## config.mk

```make
export PLATFORM = asap7
export DESIGN_NAME = prng_arbiter_flat
export DESIGN_NICKNAME = d
export VERILOG_FILES = /design/src/rtl/prng_arbiter_pkg.sv /design/src/rtl/prng_arbiter_if.sv /design/src/rtl/prng_arbiter_lfsr_core.sv /design/src/rtl/prng_arbiter.sv /design/src/flat_wrapper.sv
export SDC_FILE = /design/constraint.sdc
export NUM_CORES = 1
export LEC_CHECK = 0
export ABC_AREA = 1
export BUFFER_PORTS_ARGS = -buffer_cell BUFx2_ASAP7_75t_R
export CAP_MARGIN = 20
export CORE_ASPECT_RATIO = 0.9
export CORE_MARGIN = 3
export CORE_UTILIZATION = 59
export CORNER = TC
export DETAILED_ROUTE_END_ITERATION = 7
export PLACE_DENSITY = 0.82
export SLEW_MARGIN = 25
export SYNTH_ARGS = -nofsm -noshare
export SYNTH_HDL_FRONTEND = slang
export SYNTH_SLANG_ARGS = --single-unit
```

## constraint.sdc

```tcl
# times in ps, capacitances in fF
create_clock -name clk -period 300 [get_ports clk]
set_input_delay 75 -clock clk [delete_from_list [all_inputs] [get_ports clk]]
set_output_delay 75 -clock clk [all_outputs]
set_load 10 [all_outputs]
```

## src/rtl/prng_arbiter_pkg.sv

```systemverilog
// Shared types and constants for the PRNG arbiter: FSM states, LFSR taps,
// the default seed and the single-step LFSR function.
package prng_arbiter_pkg;

    typedef enum logic [1:0] {
        ST_WARMUP = 2'd0,
        ST_RUN    = 2'd1,
        ST_STEP   = 2'd2
    } state_e;

    localparam logic [31:0] DEFAULT_SEED = 32'h0000_0001;

    localparam int TAP0 = 0;
    localparam int TAP1 = 10;
    localparam int TAP2 = 30;
    localparam int TAP3 = 31;

    // Fibonacci step: feedback enters at the MSB, state shifts toward bit 0.
    function automatic logic [31:0] lfsr_next(input logic [31:0] s);
        return {s[TAP0] ^ s[TAP1] ^ s[TAP2] ^ s[TAP3], s[31:1]};
    endfunction

endpackage

```

## src/rtl/prng_arbiter_if.sv

```systemverilog
// Consumer-facing bus of the PRNG arbiter: seeding, request/grant and draw data.
interface prng_arbiter_if #(
    parameter int NUM_REQ = 3
);
    logic               seed_load;
    logic [31:0]        seed_data;
    logic [NUM_REQ-1:0] req;
    logic [NUM_REQ-1:0] gnt;
    logic               rnd_valid;
    logic [31:0]        rnd_data;
    logic               busy;
    logic [15:0]        draw_cnt;

    modport master (
        output seed_load, seed_data, req,
        input  gnt, rnd_valid, rnd_data, busy, draw_cnt
    );

    modport slave (
        input  seed_load, seed_data, req,
        output gnt, rnd_valid, rnd_data, busy, draw_cnt
    );
endinterface

```

## src/rtl/prng_arbiter_lfsr_core.sv

```systemverilog
// 32-bit Fibonacci LFSR with load and step enables; a zero load value is
// replaced by SEED so the all-zero lockup state is unreachable.
module prng_arbiter_lfsr_core
    import prng_arbiter_pkg::*;
#(
    parameter logic [31:0] SEED = DEFAULT_SEED
) (
    input  logic        clk,
    input  logic        reset,
    input  logic        load,
    input  logic [31:0] load_data,
    input  logic        step,
    output logic [31:0] state
);

    always_ff @(posedge clk) begin
        if (reset) begin
            state <= SEED;
        end else if (load) begin
            state <= (load_data == 32'd0) ? SEED : load_data;
        end else if (step) begin
            state <= lfsr_next(state);
        end
    end

endmodule

```

## src/rtl/prng_arbiter.sv

```systemverilog
// Round-robin arbiter handing out draws of one shared LFSR; each grant takes
// the current state and advances the LFSR so no two requesters see one value.
module prng_arbiter
    import prng_arbiter_pkg::*;
#(
    parameter int          NUM_REQ        = 3,
    parameter logic [31:0] SEED           = DEFAULT_SEED,
    parameter int          WARMUP         = 16,
    parameter int          STEPS_PER_DRAW = 1
) (
    input  logic         clk,
    input  logic         reset,
    prng_arbiter_if.slave bus
);

    localparam int     PTR_W   = (NUM_REQ > 1) ? $clog2(NUM_REQ) : 1;
    localparam state_e INIT_ST = (WARMUP == 0) ? ST_RUN : ST_WARMUP;

    state_e             state, state_d;
    logic [31:0]        cnt, cnt_d;
    logic [PTR_W-1:0]   ptr, sel, ptr_next;
    logic [NUM_REQ-1:0] grant_vec;
    logic               any_req;
    logic               do_grant;
    logic               lfsr_step;
    logic [31:0]        lfsr_state;

    logic [NUM_REQ-1:0] gnt_p1;
    logic               vld_p1;
    logic [31:0]        rnd_data_p1;
    logic [15:0]        draw_cnt;

    prng_arbiter_lfsr_core #(
        .SEED (SEED)
    ) u_lfsr (
        .clk       (clk),
        .reset     (reset),
        .load      (bus.seed_load),
        .load_data (bus.seed_data),
        .step      (lfsr_step),
        .state     (lfsr_state)
    );

    // First pass searches at/after the pointer, second pass wraps to bit 0.
    always_comb begin
        any_req   = 1'b0;
        sel       = ptr;
        grant_vec = '0;
        for (int i = 0; i < NUM_REQ; i++) begin
            if (!any_req && bus.req[i] && (i >= int'(ptr))) begin
                any_req      = 1'b1;
                sel          = i[PTR_W-1:0];
                grant_vec[i] = 1'b1;
            end
        end
        for (int i = 0; i < NUM_REQ; i++) begin
            if (!any_req && bus.req[i]) begin
                any_req      = 1'b1;
                sel          = i[PTR_W-1:0];
                grant_vec[i] = 1'b1;
            end
        end
        ptr_next = (sel == PTR_W'(NUM_REQ - 1)) ? '0 : sel + 1'b1;
    end

    always_comb begin
        state_d   = state;
        cnt_d     = cnt;
        lfsr_step = 1'b0;
        do_grant  = 1'b0;
        if (bus.seed_load) begin
            state_d = INIT_ST;
            cnt_d   = 32'd0;
        end else begin
            case (state)
                ST_WARMUP: begin
                    lfsr_step = 1'b1;
                    if (cnt == 32'(WARMUP - 1)) begin
                        state_d = ST_RUN;
                        cnt_d   = 32'd0;
                    end else begin
                        cnt_d = cnt + 32'd1;
                    end
                end
                ST_RUN: begin
                    if (any_req) begin
                        do_grant  = 1'b1;
                        lfsr_step = 1'b1;
                        if (STEPS_PER_DRAW > 1) begin
                            state_d = ST_STEP;
                            cnt_d   = 32'd0;
                        end
                    end
                end
                ST_STEP: begin
                    lfsr_step = 1'b1;
                    if (cnt == 32'(STEPS_PER_DRAW - 2)) begin
                        state_d = ST_RUN;
                        cnt_d   = 32'd0;
                    end else begin
                        cnt_d = cnt + 32'd1;
                    end
                end
                default: begin
                    state_d = INIT_ST;
                    cnt_d   = 32'd0;
                end
            endcase
        end
    end

    // Grant edge: registered outputs p1 carry the draw taken from the LFSR.
    always_ff @(posedge clk) begin
        if (reset) begin
            state       <= INIT_ST;
            cnt         <= 32'd0;
            ptr         <= '0;
            gnt_p1      <= '0;
            vld_p1      <= 1'b0;
            rnd_data_p1 <= 32'd0;
            draw_cnt    <= 16'd0;
        end else begin
            state  <= state_d;
            cnt    <= cnt_d;
            gnt_p1 <= do_grant ? grant_vec : '0;
            vld_p1 <= do_grant;
            if (do_grant) begin
                rnd_data_p1 <= lfsr_state;
                ptr         <= ptr_next;
                draw_cnt    <= draw_cnt + 16'd1;
            end
        end
    end

    assign bus.gnt       = gnt_p1;
    assign bus.rnd_valid = vld_p1;
    assign bus.rnd_data  = rnd_data_p1;
    assign bus.busy      = (state != ST_RUN);
    assign bus.draw_cnt  = draw_cnt;

endmodule
```

## src/flat_wrapper.sv

```systemverilog
// flat-port wrapper written by rule: the top's interface ports become plain ports
module prng_arbiter_flat import prng_arbiter_pkg::*;
#(
    parameter int          NUM_REQ        = 3,
    parameter logic [31:0] SEED           = DEFAULT_SEED,
    parameter int          WARMUP         = 16,
    parameter int          STEPS_PER_DRAW = 1
)
  (clk, reset, bus_seed_load, bus_seed_data, bus_req, bus_gnt, bus_rnd_valid, bus_rnd_data, bus_busy, bus_draw_cnt);
  prng_arbiter_if #(.NUM_REQ(NUM_REQ)) bus_i ();
  input  logic clk;
  input  logic reset;
  input wire logic [$bits(bus_i.seed_load)-1:0] bus_seed_load;
  input wire logic [$bits(bus_i.seed_data)-1:0] bus_seed_data;
  input wire logic [$bits(bus_i.req)-1:0] bus_req;
  output wire logic [$bits(bus_i.gnt)-1:0] bus_gnt;
  output wire logic [$bits(bus_i.rnd_valid)-1:0] bus_rnd_valid;
  output wire logic [$bits(bus_i.rnd_data)-1:0] bus_rnd_data;
  output wire logic [$bits(bus_i.busy)-1:0] bus_busy;
  output wire logic [$bits(bus_i.draw_cnt)-1:0] bus_draw_cnt;
  assign bus_i.seed_load = bus_seed_load;
  assign bus_i.seed_data = bus_seed_data;
  assign bus_i.req = bus_req;
  assign bus_gnt = bus_i.gnt;
  assign bus_rnd_valid = bus_i.rnd_valid;
  assign bus_rnd_data = bus_i.rnd_data;
  assign bus_busy = bus_i.busy;
  assign bus_draw_cnt = bus_i.draw_cnt;
  prng_arbiter #(.NUM_REQ(NUM_REQ), .SEED(SEED), .WARMUP(WARMUP), .STEPS_PER_DRAW(STEPS_PER_DRAW)) u_core (.clk(clk), .reset(reset), .bus(bus_i));
endmodule
```

# Word-level counts from Yosys, hierarchy flattened
# Cells that the tools add are included.
# totals
ff_bits	120
out_inout_bits	53
# classes
n_addsub	3
magnitude_cmp	3
n_eq_ne	8
mux	32
bitwise	5
n_reduce_logical	20
# ops
cell	count
$mux 32	5
$pmux 32 s3	1
$add 32x1->32 const B	1
$eq 32x32->1 const B	1
$eq 32x4->1 const B	1
$logic_not 32->1	1
$mux 2	9
$add 16x1->16 const B	1
$mux 1	15
$logic_and 1x1->1	8
$ne 2x1->1 const B	3
$pmux 2 s3	1
$reduce_or 2->1	3
$logic_not 1->1	5
$eq 2x2->1 const B	2
$ge 1x2->1 const A	2
$reduce_and 3->1	1
$xor 1x1->1	3
$add 2x1->2 const B	1
$eq 2x1->1 const B	1
$ge 2x2->1 const A	1
$logic_not 2->1	1
$not 1->1	2
$pmux 1 s2	1
$reduce_bool 2->1	1

# Logic depth before layout (Yosys ltp)
# Gate-level depths: netlist of run 1.
# depth
word_depth	25
depth_mapped	10
mapped_depth_nobuf	10

# Modules after synthesis
# A second synthesis of run 1 with hierarchy kept.
# hier_totals
hier_cells	750
area_unflattened_um2	92.408
# by_module_without_submodules
module	instances	cells_per_inst	area_each_um2
prng_arbiter	1	535	66.762
prng_arbiter_lfsr_core	1	215	25.646

# Worst setup path before layout of run 1
# Ideal clock, no wire load.
# synth_path
path_type	register -> register
start	reg u_core.state[0]
end	reg u_core.cnt[13]
setup_ps	16.7
arrival_ps	301.5
slack_ps	-18.1
path_stages_with_launch	9
synth_period_minus_slack_ps	318.1
cell_sequence	DFFHQNx1 BUFx2 INVx2 NOR2x1 AND3x1 NAND2x1 INVx1 AO21x1 AND2x2
# synth_between
elab_chain_len	2
elab_cells_between_ends	4
classes_between	eq/ne: 2; mux: 1; reduce/logical: 1
# synth_rtl
item	line	text
from (decl)	prng_arbiter.sv:19	state_e state, state_d;
from (signal assigned)	prng_arbiter.sv:123	state <= state_d;
$eq 2x2->1, or another cell as far along	prng_arbiter.sv:75	case (state)
$pmux 32 s3	prng_arbiter.sv:75	
to (signal assigned)	prng_arbiter.sv:124	cnt <= cnt_d;
to (decl)	prng_arbiter.sv:20	logic [31:0] cnt, cnt_d;
# Several ways; a longest one is shown, not always the timed one.
# A chain may end at the register's enable or synchronous reset.

# Worst setup path after layout of run 1
# layout_path
start	reg u_core.ptr[0]
end	reg u_core.rnd_data_p1[8], in the netlist u_core.bus.rnd_data[8]
# layout_between
elab_chain_len	23
elab_cells_between_ends	25
classes_between	order compare: 3; mux: 9; reduce/logical: 13
# layout_rtl
item	line	text
from (decl)	prng_arbiter.sv:21	logic [PTR_W-1:0] ptr, sel, ptr_next;
from (signal assigned)	prng_arbiter.sv:129	ptr <= ptr_next;
$ge 1x2->1	prng_arbiter.sv:50	if (!any_req && bus.req[i] && (i >= int'(ptr))) begin
$logic_and 1x1->1	prng_arbiter.sv:50	
$mux 1	prng_arbiter.sv:50	
$logic_not 1->1	prng_arbiter.sv:50	
$logic_and 1x1->1 (2 in a row)	prng_arbiter.sv:50	
$mux 1	prng_arbiter.sv:50	
$logic_not 1->1	prng_arbiter.sv:50	
$logic_and 1x1->1 (2 in a row)	prng_arbiter.sv:50	
[... 5 more ...]	-	
$logic_and 1x1->1	prng_arbiter.sv:57	if (!any_req && bus.req[i]) begin
$mux 1 (*)	prng_arbiter.sv:57	
$logic_not 1->1	prng_arbiter.sv:57	
$logic_and 1x1->1	prng_arbiter.sv:57	
$mux 1 (*)	prng_arbiter.sv:57	
$mux 1 (*)	prng_arbiter.sv:86	if (any_req) begin
$mux 1 (*)	prng_arbiter.sv:75	
$mux 1 (*)	prng_arbiter.sv:71	if (bus.seed_load) begin
to (signal assigned)	prng_arbiter.sv:128	rnd_data_p1 <= lfsr_state;
to (decl)	prng_arbiter.sv:30	logic [31:0] rnd_data_p1;
# Every way passes the cells marked *; elsewhere a longest branch is shown, timed or not.

==> results of run 1 <==
-- cell type report --
| type | count | share of cell area |
|---|---|---|
| Tap cell | 84 | 0.0231 |
| Multi-Input combinational cell | 461 | 0.434 |
| Clock inverter | 3 | 0.00206 |
| Clock buffer | 29 | 0.0504 |
| Sequential cell | 119 | 0.327 |
| Inverter | 165 | 0.0689 |
| Timing Repair Buffer | 123 | 0.0940 |
-- what timing repair did --
action,in CTS,in global routing
setup endpoints to repair,1,6
resized for setup,3,2
cloned,0,0
setup buffers,0,3
hold buffers,0,0
-- worst min-delay path, stage by stage --
cell and delay (ps):
BUFx2_ASAP7_75t_R 15, INVx1_ASAP7_75t_R 8, AO21x1_ASAP7_75t_R 20, AOI21x1_ASAP7_75t_R 9
-- cell usage in the layout, fill, tap and decap left out, types with 5 or more instances in the layout --
cell type / Yosys / routed
BUFx4f_ASAP7_75t_R: 0 / 6
DFFHQNx1_ASAP7_75t_R: 119 / 118
BUFx3_ASAP7_75t_R: 7 / 26
NAND2x1_ASAP7_75t_R: 38 / 38
OR3x1_ASAP7_75t_R: 6 / 6
AND4x1_ASAP7_75t_R: 22 / 22
INVx1_ASAP7_75t_R: 162 / 161
OAI21x1_ASAP7_75t_R: 13 / 13
NAND3x1_ASAP7_75t_R: 5 / 5
NOR3x1_ASAP7_75t_R: 9 / 9
OA21x2_ASAP7_75t_R: 85 / 85
AND2x2_ASAP7_75t_R: 13 / 13
BUFx6f_ASAP7_75t_R: 1 / 8
AO21x1_ASAP7_75t_R: 74 / 74
BUFx2_ASAP7_75t_R: 30 / 90
AOI21x1_ASAP7_75t_R: 57 / 57
OR4x1_ASAP7_75t_R: 6 / 6
NOR2x1_ASAP7_75t_R: 72 / 72
BUFx10_ASAP7_75t_R: 0 / 20
AND3x1_ASAP7_75t_R: 42 / 42
-- metrics by stage --
step	instance area [um2]	setup WS, ps	cells	utilization
floorplan	91.0	0.272	783	-
global placement	100	-4.62	949	0.678
detailed placement	100	-11.0	949	0.678
CTS	106	3.22	981	0.717
global route	106	2.24	984	0.719
finish	106	9.87	984	0.719
-- final timing paths --
kind	startpoint	to	slack [ps]	cells after the start
worst min-delay path	bus_seed_data[8]	u_core.u_lfsr.state[8]	30	4
worst max register to register	u_core.ptr[0]	u_core.bus.rnd_data[8]	10	7
worst min register to register	u_core.cnt[11]	u_core.cnt[11]	57	1
worst max-delay path	u_core.ptr[0]	u_core.bus.rnd_data[8]	10	7
-- layer usage --
layer	track usage	vias up	share of wire
M1	-	2731	-
M2	0.146	3542	0.37
M3	0.131	370	0.47
M4	0.0321	75	0.12
M5	0.0259	0	0.043
M6	0	0	0
M7	0	-	0
-- state kept, by name (all words and copies together) (netlist names) --
name                  cells
u_core.bus.draw_cnt      16
u_core.state              1
u_core.ptr                2
u_core.u_lfsr.state      32
u_core.cnt               32
u_core.bus.rnd_valid      1
u_core.bus.gnt            3
u_core.bus.rnd_data      32
-- cell families after synthesis --
group / count (synthesis) / synth area share
compound gates: 236 / 0.268
xor+xnor: 4 / 0.00705
buf+inv: 203 / 0.112
flops: 119 / 0.381
simple gates: 221 / 0.231
-- report_power, final --
part	internal, uW	switching [uW]	leakage, uW	total, uW
registers	482	5.70	0.0263	487
logic	43.0	49.0	0.0651	92.0
clock network	361	194	0.00802	556
==> reports/metrics.yaml, run 1 <==
slowest_delay_ps: 64
clock_sinks: 119
effective_utilization_at_floorplan: 0.617
yosys_warnings: 1
grt_overflow: 0
critical_path.slowest_cell: "DFFHQNx1_ASAP7_75t_R"
drt-vias-per-instance: 6.83
cts.path.max_buffers: 2
num_antenna_cells: 0
asyncSetResetFlopFracSynth: 0
drv_slew: 0
worst_clock_skew_on_the_final_layout_ps: 6.86
drt_first_iter_violations: 137
path_delay_family: "simple AND/OR/NAND/NOR gates"
dr_wl_m4_um: 228
detail_route.wirelength_um: 1920
holdWs_ps: 30.0
cts_inserted_buffers: 17
classification_of_the_worst_slack_hold_path: "in2reg"
path_max_fanout: 26
synthFlopType: "DFFHQNx1_ASAP7_75t_R"
outcome: "finished clean"
setup.worst_path.end_class: "flip-flop"
synth_cell_type_count: 31
chipWidth_um: 19.1
grt_pass1_wl_um: 3060
cap_viol_max_count: 0
htree_num_levels: 4
m2_length_um: 704
finalPower_uw: 1140
path_cells: "NAND2x2 > AOI21x1 > OR4x2 > NAND2x2 > BUFx6f > OA21x2 > OA21x2"
grtUsageTotal: 0.0685
post_route_cells_drive_above_1_share: 0.301
timing_hold_violations_final: 0
path_clk_slew_ps: 14
fin_tns_setup_ps: 0
wl_m3_um: 906
drt_drc_violations_left: 0
grt_max_degree: 64
instance_count_of_the_mapped_netlist: 783
multi_input_comb_area_um2: 46.1
ant_nets: 0
synth_top_cell_by_area: "DFFHQNx1_ASAP7_75t_R"
boundaryPins: 91
core-area_um2: 148
vdd.ir_drop.worst_v: 0.00524
die_area_um2: 339
chipHeight_um: 17.8
regArea_um2: 34.7
insertion_delay_ps: 84
synth.area.top_cells: "DFFHQNx1_ASAP7_75t_R (38%), OA21x2_ASAP7_75t_R (9.5%), INVx1_ASAP7_75t_R (7.8%)"
power_density_nw_per_um2: 10700
hpwlAfterDp_um: 1470
drt_pre_antenna_iters: 4
synth_seq_area_share: 0.381
min_period_over_period: 0.967
wl_per_cell_um: 1.95
root_buffer: "BUFx4_ASAP7_75t_R"
start_kind: "flip-flop"
syn_area_per_cell_um2: 0.116
place.gp.congestion: 0.552
postSynthRegisterBits: 119
port-buffer-count: 90
area_delta_synth_final_pct: 16.6
synth_most_common_cell: "INVx1_ASAP7_75t_R"
worst-slew-pin-transition_ps: 156
num-nets-final: 925
setup_repair_after_global_routing_missed_its_margin: "no"
route.vias.total: 6718
synth_largest_type_area_fraction: 0.381
cts_tree: "done"
synth.cell_area_um2: 91.0
postSynthNetCount: 821
period_needed_ps: 290
std_cell_rows: 42
maxSlewHeadroom: 0.511
grt_pass1_vias: 6298
setup-violations-final: 0
critical_path_arrival_ps: 360
nFillCells: 775
required_ps: 370
worst-path-buf-inv: 1
leakage_uw: 0.0995
synth.cells.most_frequent: "INVx1_ASAP7_75t_R (162), DFFHQNx1_ASAP7_75t_R (119), OA21x2_ASAP7_75t_R (85)"
achievable-frequency_mhz: 3450
setup.worst_path.class: "reg2reg"
(Power assumes the default switching activity.)
==> inputs of run 2 (changes only) <==
Settings changed: SETUP_SLACK_MARGIN from default to 20.0.
==> reports/metrics.yaml, run 2 (synthesis gave the netlist of run 1 again) <==
finalPower_uw: 1130
chipWidth_um: 19.1
ant_nets: 0
root_buffer: "BUFx4_ASAP7_75t_R"
holdWs_ps: 29.5
cap_viol_max_count: 0
setup_repair_after_global_routing_missed_its_margin: "yes"
std_cell_rows: 42
mostFrequentLayoutCell: "INVx1_ASAP7_75t_R"
area_delta_synth_final_pct: 19.7
leakage_uw: 0.107
outcome: "finished clean"
cts_tree: "done"
min_period_over_period: 0.922
vdd.ir_drop.worst_v: 0.00500
cell_count_after_placement: 955
num_antenna_cells: 0
dr_wl_m4_um: 221
cp-startpoint: "u_core.ptr[1]"
htree_num_levels: 4
cts_hold_buf: 0
wl_per_cell_um: 1.96
place.gp.congestion: 0.543
power_density_nw_per_um2: 10300
post-route-util: 0.738
critical_path_arrival_ps: 346
grt_max_degree: 64
route.vias.total: 6920
grtUsageTotal: 0.0686
maxSlewHeadroom: 0.570
setup.worst_path.end_class: "flip-flop"
hpwlAfterDp_um: 1470
cts.path.max_buffers: 2
clock_sinks: 119
cts_inserted_buffers: 17
timing_hold_violations_final: 0
detail_route.wirelength_um: 1980
chipHeight_um: 17.8
drt_drc_violations_left: 0
hp-start: "bus_seed_data[19]"
drt_first_iter_violations: 109
worst_clock_skew_on_the_final_layout_ps: 5.38
insertion_delay_ps: 84
worst-slew-pin-transition_ps: 137
grt_pass1_vias: 6317
drt-vias-per-instance: 6.87
grt_overflow: 0
placed_area_um2: 101
rr_startpoint: "u_core.ptr[1]"
effective_utilization_at_floorplan: 0.617
setup.worst_path.class: "reg2reg"
boundaryPins: 91
classification_of_the_worst_slack_hold_path: "in2reg"
final_cells: 1007
post_route_cells_drive_above_1_share: 0.329
nFillCells: 724
regArea_um2: 34.7
setup-violations-final: 0
grt_pass1_wl_um: 3070
drv_slew: 0
start_kind: "flip-flop"
multi_input_comb_area_um2: 46.3
period_needed_ps: 277
achievable-frequency_mhz: 3620
die_area_um2: 339
m2_length_um: 732
path_max_fanout: 33
port-buffer-count: 90
most-common-layout-cells: "INVx1_ASAP7_75t_R (156), DFFHQNx1_ASAP7_75t_R (118), OA21x2_ASAP7_75t_R (85)"
required_ps: 370
post-route-cell-area_um2: 109
core-area_um2: 148
path_clk_slew_ps: 14
wl_m3_um: 956
drt_pre_antenna_iters: 4
num-nets-final: 948
## run 2: what timing repair did
action,in CTS,in global routing
resized for setup,13,22
pin swaps,0,2
setup buffers,4,16
endpoints found under the setup margin,37,58
## run 2: per-layer routing
layer | GRT usage | vias up | part of all wire
M1 | - | 2777 | -
M2 | 0.145 | 3697 | 0.37
M3 | 0.136 | 370 | 0.48
M4 | 0.0330 | 76 | 0.11
M5 | 0.0199 | 0 | 0.032
M6 | 0 | 0 | 0
M7 | 0 | - | 0
## run 2: path summary, 6_finish.rpt
kind                        endpoint  slack, ps  cells past startpoint
min          u_core.u_lfsr.state[19]         30                      4
max           u_core.bus.rnd_data[0]         23                      7
min reg2reg           u_core.cnt[11]         61                      1
max reg2reg   u_core.bus.rnd_data[0]         23                      7
## run 2: power breakdown
| group | switching [uW] | leakage, uW | internal [uW] |
|---|---|---|---|
| sequential | 5.70 | 0.0263 | 482 |
| combinational | 49.5 | 0.0727 | 43.6 |
| clock | 194 | 0.00783 | 351 |
| total | 249 | 0.107 | 876 |
## run 2: cell type report
cell class / instances / share of cell area
clock buffer: 28 / 0.0472
tap: 84 / 0.0225
timing repair buffer: 146 / 0.116
sequential: 119 / 0.319
multi-input combinational: 461 / 0.425
clock inverter: 4 / 0.00268
inverter: 165 / 0.0679
## run 2: worst max-delay path: stages, from the launching register on
cell and delay [ps]:
DFFHQNx1_ASAP7_75t_R 57, INVx2_ASAP7_75t_R 21, AOI21x1_ASAP7_75t_R 15, OR4x2_ASAP7_75t_R 47, NAND2x2_ASAP7_75t_R 27, BUFx12f_ASAP7_75t_R 30, OA21x2_ASAP7_75t_R 30, OA21x2_ASAP7_75t_R 21
## run 2: stage by stage
step                      worst slack [ps]  TNS [ps]
final                                 23.5         0
after global routing                  15.3         0
after CTS                             15.5         0
after detailed placement             -5.59     -68.7
after global placement               -1.19     -9.98
after floorplan                       11.2         0
==> inputs of run 3 (changes only) <==
Settings changed: CORE_UTILIZATION 59 to 30, GPL_ROUTABILITY_DRIVEN from default to 0, MAX_ROUTING_LAYER from default to M5, PLACE_DENSITY 0.82 to default.
==> reports/metrics.yaml, run 3 (synthesis gave the netlist of run 1 again) <==
outcome: "finished clean"
regToRegSetupSlack_ps: 19
grtUsageTotal: 0.0602
setup-violations-final: 0
worst_clock_skew_on_the_final_layout_ps: 5.84
setup_repair_after_global_routing_missed_its_margin: "yes"
rr_startpoint: "u_core.ptr[0]"
cp-startpoint: "u_core.ptr[0]"
finalPower_uw: 1230
hpwlAfterDp_um: 1590
vdd.ir_drop.worst_v: 0.00378
start_kind: "flip-flop"
grt_overflow: 0
core-area_um2: 297
drt-vias-per-instance: 6.34
critical_path_arrival_ps: 350
smallest_setup_slack_after_layout_ps: 19.4
cell_count_after_placement: 990
port-buffer-count: 90
wl_per_cell_um: 2.03
path_cells: "NAND2x2 > AOI21x1 > OR4x2 > NAND2x2 > BUFx6f > OA21x2 > OA21x2"
detail_route.wirelength_um: 2090
clock_sinks: 119
slowest_delay_ps: 62
holdPathStages: 4
place_worst_setup_slack_ps: -5.93
most-common-layout-cells: "INVx1_ASAP7_75t_R (154), DFFHQNx1_ASAP7_75t_R (118), OA21x2_ASAP7_75t_R (85)"
cts.path.max_buffers: 2
setup.worst_path.class: "reg2reg"
period_needed_ps: 281
setup.worst_path.end_class: "flip-flop"
mostFrequentLayoutCell: "INVx1_ASAP7_75t_R"
grt_max_degree: 64
num-nets-final: 938
hold_path_end: "u_core.u_lfsr.state[6]"
root_buffer: "BUFx4_ASAP7_75t_R"
maxSlewHeadroom: 0.552
cts_inserted_buffers: 17
drt_drc_violations_left: 0
power_density_nw_per_um2: 11100
drv_slew: 0
chipWidth_um: 24.4
ant_nets: 0
ff2ff_path_depth: 7
effective_utilization_at_floorplan: 0.307
insertion_delay_ps: 85
worst-path-buf-inv: 1
critical_path.slowest_cell: "DFFHQNx1_ASAP7_75t_R"
min_period_over_period: 0.935
hp-start: "bus_seed_data[6]"
regArea_um2: 34.7
grt_pass1_vias: 6177
post_route_cells_drive_above_1_share: 0.322
area_delta_synth_final_pct: 21.5
route.vias.total: 6548
boundaryPins: 91
grt_pass1_wl_um: 3250
drt_pre_antenna_iters: 4
worst-slew-pin-transition_ps: 143
path_delay_family: "simple AND/OR/NAND/NOR gates"
die_area_um2: 549
drt_first_iter_violations: 91
cap_viol_max_count: 0
multi_input_comb_area_um2: 46.2
cts_tree: "done"
htree_num_levels: 4
classification_of_the_worst_slack_hold_path: "in2reg"
cts_hold_buf: 0
required_ps: 370
timing_hold_violations_final: 0
path_max_fanout: 22
leakage_uw: 0.107
final_cells: 1032
path_clk_slew_ps: 17
chipHeight_um: 22.5
achievable-frequency_mhz: 3560
num_antenna_cells: 0
std_cell_rows: 60
nFillCells: 1409
crit-reg2reg-capture: "u_core.bus.rnd_data[21]"
run 3: area by class of cell:
type,count,area share
inverter,165,0.0670
sequential,119,0.314
clock buffer,23,0.0521
timing repair buffer,136,0.109
tap,120,0.0316
clock inverter,8,0.00870
multi-input combinational,461,0.418
run 3: how the worst max path moves through the flow:
stage	end	slack, ps	cells past startpoint
after floorplan	u_core.bus.draw_cnt[0]	11	8
after global placement	u_core.bus.rnd_data[12]	-4	8
after detailed placement	u_core.bus.rnd_data[15]	-6	8
after CTS	bus_draw_cnt[4]	20	2
after global routing	u_core.bus.rnd_data[13]	12	7
final	u_core.bus.rnd_data[21]	19	7
run 3: routing by layer:
metal | wire (um) | vias to the layer above | global-route usage
M1 | - | 2756 | -
M3 | 923 | 246 | 0.0858
M4 | 184 | 58 | 0.0212
M7 | 0 | - | -
M5 | 61 | 0 | 0.0116
M2 | 922 | 3488 | 0.107
M6 | 0 | 0 | -
run 3: per-stage QoR:
step | area [um2] | TNS, ps | util | hold WS [ps]
final | 111 | 0 | 0.373 | 28.9
after global routing | 111 | 0 | 0.373 | 24.6
after CTS | 110 | 0 | 0.371 | 25.5
after detailed placement | 102 | -84.1 | 0.344 | 59.3
after global placement | 102 | -43.3 | 0.344 | 58.6
after floorplan | 91.4 | 0 | - | 54.9
run 3: report_power, final:
part	switching, uW	internal (uW)
Combinational	48.8	43.7
Sequential	5.50	481
Clock	222	427
Total	276	951
run 3: what timing repair did:
item / CTS / global route
setup buffers: 8 / 3
gates resized for setup: 23 / 18
endpoints found under the hold margin: 0 / 0
setup endpoints to repair: 31 / 62
run 3: tightest hold or removal path, cell delays in order:
cell and delay (ps):
BUFx2_ASAP7_75t_R 15, INVx1_ASAP7_75t_R 9, AO21x1_ASAP7_75t_R 20, AOI21x1_ASAP7_75t_R 9
